<file path="src/rtl/vga_timing_gen.sv">
// 640x480@60 Hz raster timing generator: pixel position, syncs, active flag,
// frame markers, a look-ahead memory fetch position and a per-N-frame game tick.
module vga_timing_gen #(
    parameter int H_ACTIVE = 640,
    parameter int H_FP     = 16,
    parameter int H_SYNC   = 96,
    parameter int H_BP     = 48,
    parameter int V_ACTIVE = 480,
    parameter int V_FP     = 10,
    parameter int V_SYNC   = 2,
    parameter int V_BP     = 33,
    parameter int LEAD     = 2,
    parameter int TICK_DIV = 8
) (
    input  logic       clk,
    input  logic       reset,
    output logic [9:0] col,
    output logic [9:0] row,
    output logic       HSync,
    output logic       VSync,
    output logic       active,
    output logic       frame_start,
    output logic [9:0] fetch_col,
    output logic [9:0] fetch_row,
    output logic       re,
    output logic       game_tick
);

    localparam int H_TOTAL = H_ACTIVE + H_FP + H_SYNC + H_BP;
    localparam int V_TOTAL = V_ACTIVE + V_FP + V_SYNC + V_BP;
    localparam int TW      = (TICK_DIV > 1) ? $clog2(TICK_DIV) : 1;

    localparam logic [9:0] H_LAST   = 10'(H_TOTAL - 1);
    localparam logic [9:0] V_LAST   = 10'(V_TOTAL - 1);
    localparam logic [9:0] H_ACT    = 10'(H_ACTIVE);
    localparam logic [9:0] V_ACT    = 10'(V_ACTIVE);
    localparam logic [9:0] HS_START = 10'(H_ACTIVE + H_FP);
    localparam logic [9:0] HS_END   = 10'(H_ACTIVE + H_FP + H_SYNC);
    localparam logic [9:0] VS_START = 10'(V_ACTIVE + V_FP);
    localparam logic [9:0] VS_END   = 10'(V_ACTIVE + V_FP + V_SYNC);
    localparam logic [9:0] LEAD_COL = 10'(LEAD);
    localparam logic [TW-1:0] TICK_LAST = TW'(TICK_DIV - 1);

    function automatic logic hsyncLevel(input logic [9:0] c);
        return !((c >= HS_START) && (c < HS_END));
    endfunction

    function automatic logic vsyncLevel(input logic [9:0] r);
        return !((r >= VS_START) && (r < VS_END));
    endfunction

    function automatic logic isActive(input logic [9:0] c, input logic [9:0] r);
        return (c < H_ACT) && (r < V_ACT);
    endfunction

    logic [9:0]    col_q, col_d, row_q, row_d;
    logic [9:0]    fetchCol_q, fetchCol_d, fetchRow_q, fetchRow_d;
    logic          hsync_q, hsync_d, vsync_q, vsync_d;
    logic          active_q, active_d, re_q, re_d;
    logic          frameStart_q, frameStart_d, gameTick_q, gameTick_d;
    logic [TW-1:0] tickCnt_q, tickCnt_d;
    logic          colWrap, fetchWrap, vblankStart, tickWrap;

    // Flags decode the counters' next values so they line up with the registered position.
    always_comb begin
        colWrap    = (col_q == H_LAST);
        col_d      = colWrap ? 10'd0 : col_q + 10'd1;
        row_d      = row_q;
        if (colWrap) begin
            row_d = (row_q == V_LAST) ? 10'd0 : row_q + 10'd1;
        end

        fetchWrap  = (fetchCol_q == H_LAST);
        fetchCol_d = fetchWrap ? 10'd0 : fetchCol_q + 10'd1;
        fetchRow_d = fetchRow_q;
        if (fetchWrap) begin
            fetchRow_d = (fetchRow_q == V_LAST) ? 10'd0 : fetchRow_q + 10'd1;
        end

        hsync_d      = hsyncLevel(col_d);
        vsync_d      = vsyncLevel(row_d);
        active_d     = isActive(col_d, row_d);
        re_d         = isActive(fetchCol_d, fetchRow_d);
        frameStart_d = (col_d == 10'd0) && (row_d == 10'd0);

        vblankStart = (col_d == 10'd0) && (row_d == V_ACT);
        tickWrap    = (tickCnt_q == TICK_LAST);
        tickCnt_d   = tickCnt_q;
        gameTick_d  = 1'b0;
        if (vblankStart) begin
            tickCnt_d  = tickWrap ? '0 : tickCnt_q + TW'(1);
            gameTick_d = tickWrap;
        end
    end

    always_ff @(posedge clk) begin
        if (reset) begin
            col_q        <= 10'd0;
            row_q        <= 10'd0;
            fetchCol_q   <= LEAD_COL;
            fetchRow_q   <= 10'd0;
            hsync_q      <= hsyncLevel(10'd0);
            vsync_q      <= vsyncLevel(10'd0);
            active_q     <= isActive(10'd0, 10'd0);
            re_q         <= isActive(LEAD_COL, 10'd0);
            frameStart_q <= 1'b0;
            gameTick_q   <= 1'b0;
            tickCnt_q    <= '0;
        end else begin
            col_q        <= col_d;
            row_q        <= row_d;
            fetchCol_q   <= fetchCol_d;
            fetchRow_q   <= fetchRow_d;
            hsync_q      <= hsync_d;
            vsync_q      <= vsync_d;
            active_q     <= active_d;
            re_q         <= re_d;
            frameStart_q <= frameStart_d;
            gameTick_q   <= gameTick_d;
            tickCnt_q    <= tickCnt_d;
        end
    end

    assign col         = col_q;
    assign row         = row_q;
    assign fetch_col   = fetchCol_q;
    assign fetch_row   = fetchRow_q;
    assign HSync       = hsync_q;
    assign VSync       = vsync_q;
    assign active      = active_q;
    assign re          = re_q;
    assign frame_start = frameStart_q;
    assign game_tick   = gameTick_q;

endmodule

</file>
<file path="config.mk">
export PLATFORM = asap7
export DESIGN_NAME = vga_timing_gen
export DESIGN_NICKNAME = d
export VERILOG_FILES = /design/src/rtl/vga_timing_gen.sv
export SDC_FILE = /design/constraint.sdc
export NUM_CORES = 1
export LEC_CHECK = 0
export BUFFER_PORTS_ARGS = -buffer_cell BUFx2_ASAP7_75t_R
export CAP_MARGIN = 15
export CORE_UTILIZATION = 30
export CORNER = TC
export CTS_BUF_LIST = BUFx4_ASAP7_75t_R
export CTS_CLUSTER_DIAMETER = 25
export CTS_CLUSTER_SIZE = 40
export DETAILED_ROUTE_END_ITERATION = 7
export SLEW_MARGIN = 5
export SYNTH_ARGS = -nofsm -noshare
export SYNTH_HDL_FRONTEND = slang
export SYNTH_SLANG_ARGS = --single-unit
export TNS_END_PERCENT = 10
</file>
<file path="constraint.sdc">
# times in ps, capacitances in fF
create_clock -name clk -period 325 [get_ports clk]
set_clock_uncertainty 20 [all_clocks]
set_input_delay 16.25 -clock clk [delete_from_list [all_inputs] [get_ports clk]]
set_output_delay 16.25 -clock clk [all_outputs]
set_load 2 [all_outputs]
</file>
==> summary.md, run 1 <==
| Metric | Value |
|---|---|
| Status | complete, but fails checks |
| Failing checks | negative setup slack |
| Mapped Area | 37.6 sq um |
| Hold Path Sink | fetch_col[1] |
| Cell area after placement | 48.1 sq um |
| Die Wd | 13.2 um |
| Worst Tran Pin Value | 73.8 ps |
| Synth async-reset ratio | 0% |
| Core ar. | 123 sq um |
| Detailed Place HPWL | 594 um |
| Root Buffer | BUFx4 |
| Detailed-route via count | 2932 |
| Synth Warn # | 1 |
| CTS tree | done |
| R2r worst-path depth | 7 |
| Final setup fails | 7 |
| Final Hold Vio Count | 0 |
| Period minus WS final | approximately 340 ps |
| Rows | 41 |
| Inserted Clock Buffers | 5 |
| Ys flop type | DFFHQNx1 |
| Arr. time, crit path | 373 ps |
| Min-delay src | reset |
| Achievable frequency | 2.90 GHz |
| Crit Path Max Fanout | 6 |
| Fraction of layout instances using a drive strength above 1 | 43.3% |
| Placed cell count | ~500 |
| NumNets Final | 426 |
| Max-cap violation count | 0 |
| Hold crit path type | in2reg |
| Vias in the first global route | a little under 3000 |
| Reg-to-reg setup timing slack | -20 ps |
| Initial Utilization | 30.6% |
| CTS sink count | 49 |
| ANT cells | 0 |
| Pin count of the biggest net entering global routing | 29 |
| Clk slew on worst S/H paths | 29 ps |
| Clock buffer depth | 2 |
| Data required, critical path | approximately 350 ps |
| DRT Pass-1 Iters | 2 |
| Worst-Skew Late Latency | about 60 ps |
| Setup TNS | -63.9 ps |
| RSZ-0062 raised after global routing | yes |
| Register area share after synthesis | between 30% and 40% |
| Syn avg cell area | 0.121 sq um |
| Port buffer count | 47 |
| Cell Pwr Density | just under 6000 mW/mm^2 |
| Count leader, synth | INVx1 |
| Post-route setup slack | -19.5 ps |
| Vias per Instance | around 5.8 |
| Max-slew violation count | 0 |
| Crit start category | register |
| FF+latch count, synth | 49 |
| Peak supply drop | 2020 uV |
| Ranking of synthesized cells by area | DFFHQNx1 (38%), INVx1 (6.4%), AND3x1 (5.1%), XNOR2x2 (5.1%), OR3x1 (4.6%) |
| Commonest cells post-synth | INVx1 (55), DFFHQNx1 (49), AND3x1 (22) |
| Reg2Reg Launch Point | col[3] |
| Drc violations | 0 |
| P_leak | 55.9 nW |
| DRT Wirelength | 760 um |
| Top cell type's share of synthesized area | 38.0% |
| Fin cells | 507 |
| Congestion Overflow GR | 0 |
| Worst setup path class | reg2reg |
| Iteration-0 DRC count of the detailed router | 26 |
| CP endpoint kind | register |
| Cells after Synth | about 310 |
| Tcrit/Tclk final | 106% |
| Max-slew headroom | between 70% and 80% |
| Synth-to-Final Area Change | 31.9% |
| Die height | between 10 and 15 um |
| Gr usage total | 5.42% |
| WL per Instance | between 1 and 1.5 um |
| Post-layout util | between 40% and 50% |
| First-pass GRT wire length | 1280 um |
| Die area | 174 sq um |
| Routed Antenna Nets | 0 |
| Hold Crit Depth | 5 |
| Area leader, netlist | DFFHQNx1 |
| Number of I/O pins | 48 |
| Syn Nets | 314 |
| Unique masters post-synth | 33 |
| Post-layout instance area | slightly below 50 sq um |
| RR Endpoint | tickCnt_q[2] |
| H-tree levels | 2 |
| Fill count | 639 |
| Gpl congestion | ~0.53 |
[through the flow]
stage	power, W	hold WS, ps	setup slack (ps)
2_1_floorplan	0.000201	30.9	-31.6
3_3_place_gp	0.000208	43.6	-30.2
3_5_place_dp	0.000208	44.6	-33.5
4_1_cts	0.000299	11.8	-22.7
5_1_grt	0.000304	14.9	-32.5
6_report	0.000296	13.1	-19.5
[report_power, final]
part / switching [W] / leakage [nW] / internal (W)
Combinational: 0.00000974 / 44.3 / 0.0000102
Clock: 0.0000622 / 0.904 / 0.0000327
Sequential: 0.00000123 / 10.7 / 0.000180
[placed cells by master (no fill, tap or decap), types with 2 or more instances in the layout]
cell type   n
BUFx3      70
AND2x2     15
AOI21x1     4
BUFx2      49
OR2x2      10
OR3x2       2
NAND2x1    15
AND3x2      2
NOR3x1      3
AND3x1     21
OA21x2      4
AND4x1      8
OR3x1      20
OR4x1      11
OA211x2     3
AO32x1      2
INVx1      55
OR4x2       2
BUFx4       5
XNOR2x2    12
AO21x1     15
OR5x1       7
DFFHQNx1   49
INVx2       2
OAI21x1     8
NOR2x1     15
AND5x1      3
XNOR2x1     3
[worst max-delay path, cell delays in order, from the launching register on]
cell	delay, ps
DFFHQNx1	57
OR5x1	65
OR4x2	58
XNOR2x1	28
NOR2x1	17
AND4x1	37
AND4x1	31
AO21x2	18
[worst max-delay path by stage]
stage                  from      endpoint  slack [ps]
3_5_place_dp         col[4]  tickCnt_q[2]         -33
6_report             col[3]  tickCnt_q[2]         -20
5_1_grt              col[1]  tickCnt_q[2]         -32
2_1_floorplan  fetch_col[0]            re         -32
3_3_place_gp         col[4]  tickCnt_q[2]         -30
4_1_cts              col[0]  tickCnt_q[2]         -23
[cells by family after synthesis]
| kind of cell | Yosys count | share of synthesized area, % |
|---|---|---|
| simple gates | 138 | 34.9 |
| buf+inv | 71 | 9.72 |
| compound gates | 38 | 10.5 |
| xor+xnor | 16 | 6.93 |
| flops | 49 | 38.0 |
[timing repair]
item / CTS / global route
pin swaps: 16 / 5
setup buffers: 2 / 3
gates resized for setup: 2 / 1
setup endpoints to repair: 9 / 10
hold endpoints to repair: 17 / 0
hold buffers: 2 / 0
[final cells by class]
cell class	instances	area, sq um	share of cell area (%)
multi-input cells	192	19.9	40.1
repair buffers	120	9.84	19.8
clock inverters	3	0.262	0.528
clock buffers	5	0.510	1.03
well taps	82	2.39	4.82
flip-flops and latches	49	14.3	28.8
inverters	56	2.46	4.96
[layer usage]
metal	wire, um	GRT usage, %
M2	303	11.8
M3	381	11.4
M4	56	1.83
M5	18	1.29
M6	0	0
M7	0	0
[state kept, by name (all words and copies together), names as in the netlist]
signal       count
VSync            1
tickCnt_q        3
re               1
game_tick        1
frame_start      1
row             10
col             10
HSync            1
fetch_col       10
fetch_row       10
active           1
Power figures use the tool's default switching activity.
==> run 2, diff against run 1 <==
==> constraint.sdc (replaced) <==
# times in ps, capacitances in fF
create_clock -name clk -period 325 [get_ports clk]
set_clock_uncertainty 20 [all_clocks]
set_input_delay 65 -clock clk [delete_from_list [all_inputs] [get_ports clk]]
set_output_delay 65 -clock clk [all_outputs]
set_load 2 [all_outputs]
==> summary.md, run 2 (same netlist as run 1, synthesis figures left out) <==
| Metric | Value |
|---|---|
| Gpl congestion | slightly above 0.5 |
| Fin cells | around 500 |
| Worst-Skew Late Latency | 59 ps |
| Rows | 41 |
| Clock share of power | approximately a third |
| CTS tree | done |
| Fraction of layout instances using a drive strength above 1 | 42.1% |
| Post-route setup slack | -25.0 ps |
| Detailed-route via count | 2878 |
| DRT Wirelength | 750 um |
| Worst Tran Pin Value | 62.4 ps |
| Max-cap violation count | 0 |
| CTS sink count | 49 |
| Tcrit/Tclk final | 108% |
| Final Hold Vio Count | 0 |
| CP max-delay cell | OR5x1 |
| Clk slew on worst S/H paths | 31 ps |
| WP buf/inv | 0 |
| Die area | 174 sq um |
| R2r worst-path depth | 7 |
| Hold_buf cts | 0 |
| Routed Antenna Nets | 0 |
| Vias in the first global route | 2920 |
| Hold_ws | 14.9 ps |
| Max-slew headroom | 80.5% |
| Fill count | 645 |
| Status | complete, but fails checks |
| Reg-to-reg setup timing slack | -25 ps |
| WL per Instance | 1.49 um |
| Hold crit path type | in2reg |
| Comb power frac | roughly 6.5% |
| Root Buffer | BUFx4 |
| Share of power burned in registers | 61.5% |
| CP endpoint kind | register |
| Worst path cell trace | OR5x1 -> OR4x2 -> XNOR2x1 -> NOR2x1 -> AND4x1 -> AND4x1 -> AO21x2 |
| Inserted Clock Buffers | 5 |
| Period minus WS final | between 300 and 400 ps |
| Cell Int Power | 0.000222 W |
| Crit-path most repeated cell | AND4x1 |
| Data required, critical path | 352 ps |
| Die Wd | 13.2 um |
| Placed cell count | about 500 |
| Drc violations | 0 |
| Net Sw Power | 0.0000721 W |
| Detailed Place HPWL | 606 um |
| Arr. time, crit path | 377 ps |
| Pin count of the biggest net entering global routing | 19 |
| Number of I/O pins | 48 |
| Post-layout util | 39.9% |
| Worst setup path class | reg2reg |
| Worst stage delay on the critical path | 70 ps |
| Tot Pwr | 0.000294 W |
| Switching Share | between 20% and 30% |
| Synth-to-Final Area Change | 30.5% |
| RSZ-0062 raised after global routing | yes |
| CP top delay family | simple AND/OR/NAND/NOR gates |
| Congestion Overflow GR | 0 |
| Cell Pwr Density | 5990 mW/mm^2 |
| First-pass GRT wire length | 1270 um |
| Crit Path Max Fanout | 6 |
| Initial Utilization | 30.6% |
| H-tree levels | 2 |
| Gr usage total | 5.42% |
| Iteration-0 DRC count of the detailed router | 55 |
| Final setup fails | 8 |
| NumNets Final | 421 |
| Peak supply drop | 2510 uV |
| Vias per Instance | between 5 and 6 |
| Commonest non-fill, non-tap cell in the layout | BUFx3 |
| Achievable frequency | 2.86 GHz |
| Clock buffer depth | 2 |
| RR Endpoint | tickCnt_q[2] |
| ANT cells | 0 |
| Max-slew violation count | 0 |
| Pre-CTS setup slack | -33.1 ps |
| Cell count along the critical path | 7 |
| Die height | about 13 um |
| Setup crit start | col[4] |
| Port buffer count | 47 |
| Failing checks | negative setup slack |
| P_leak | around 55 nW |
| Most frequent cells in the layout | BUFx3 (66), INVx1 (55), DFFHQNx1 (49) |
| Crit start category | register |
| CP endpoint | tickCnt_q[2] |
| Core ar. | 123 sq um |
| DRT Pass-1 Iters | 2 |
| Reg2Reg Launch Point | col[4] |
## run 2: changes by cell type in the layout (fill, tap and decap cells not counted), sizes merged
cell	delta
BUF	-5
## run 2: metal layers
layer | part of all wire, % | routed length, um | GRT usage, % | vias to the layer above
M1 | - | - | - | 1243
M2 | 39 | 295 | 11.4 | 1488
M3 | 51 | 382 | 11.7 | 119
M4 | 6.8 | 51 | 1.79 | 28
M5 | 2.7 | 20 | 1.43 | 0
M6 | 0 | 0 | 0 | 0
M7 | 0 | 0 | 0 | -
## run 2: repair_timing
action,in CTS,in global routing
resized for setup,1,0
hold endpoints to repair,0,0
setup buffers,1,0
pin swaps,16,7
setup endpoints to repair,9,10
## run 2: worst min path at each step
stage	cells after the start	end	slack [ps]	start
detailed placement	2	game_tick	45	tickCnt_q[1]
finish	2	fetch_row[1]	15	reset
floorplan	2	game_tick	41	tickCnt_q[1]
global route	2	fetch_row[1]	15	reset
global placement	2	game_tick	44	tickCnt_q[1]
CTS	2	fetch_row[1]	15	reset
## run 2: per-stage QoR
stage	instance area [sq um]	TNS, ps
2_1_floorplan	37.6	-178
3_3_place_gp	48.2	-95.5
3_5_place_dp	48.2	-157
4_1_cts	49.1	-120
5_1_grt	49.1	-185
6_report	49.1	-97.6
## run 2: layout make-up
class | instances | area, sq um | share of cell area, %
multi-input cells | 192 | 19.7 | 40.1
repair buffers | 115 | 9.49 | 19.3
clock buffers | 5 | 0.510 | 1.04
clock inverters | 3 | 0.262 | 0.534
flip-flops and latches | 49 | 14.3 | 29.1
inverters | 56 | 2.46 | 5.02
well taps | 82 | 2.39 | 4.87
## run 2: power groups by stage
stage / combinational [W] / clock [W] / sequential (W)
after floorplan: 0.0000117 / 0 / 0.000190
after detailed placement: 0.0000196 / 0 / 0.000189
after global placement: 0.0000194 / 0 / 0.000189
after global routing: 0.0000203 / 0.000102 / 0.000181
final: 0.0000191 / 0.0000940 / 0.000181
after CTS: 0.0000196 / 0.0000974 / 0.000181
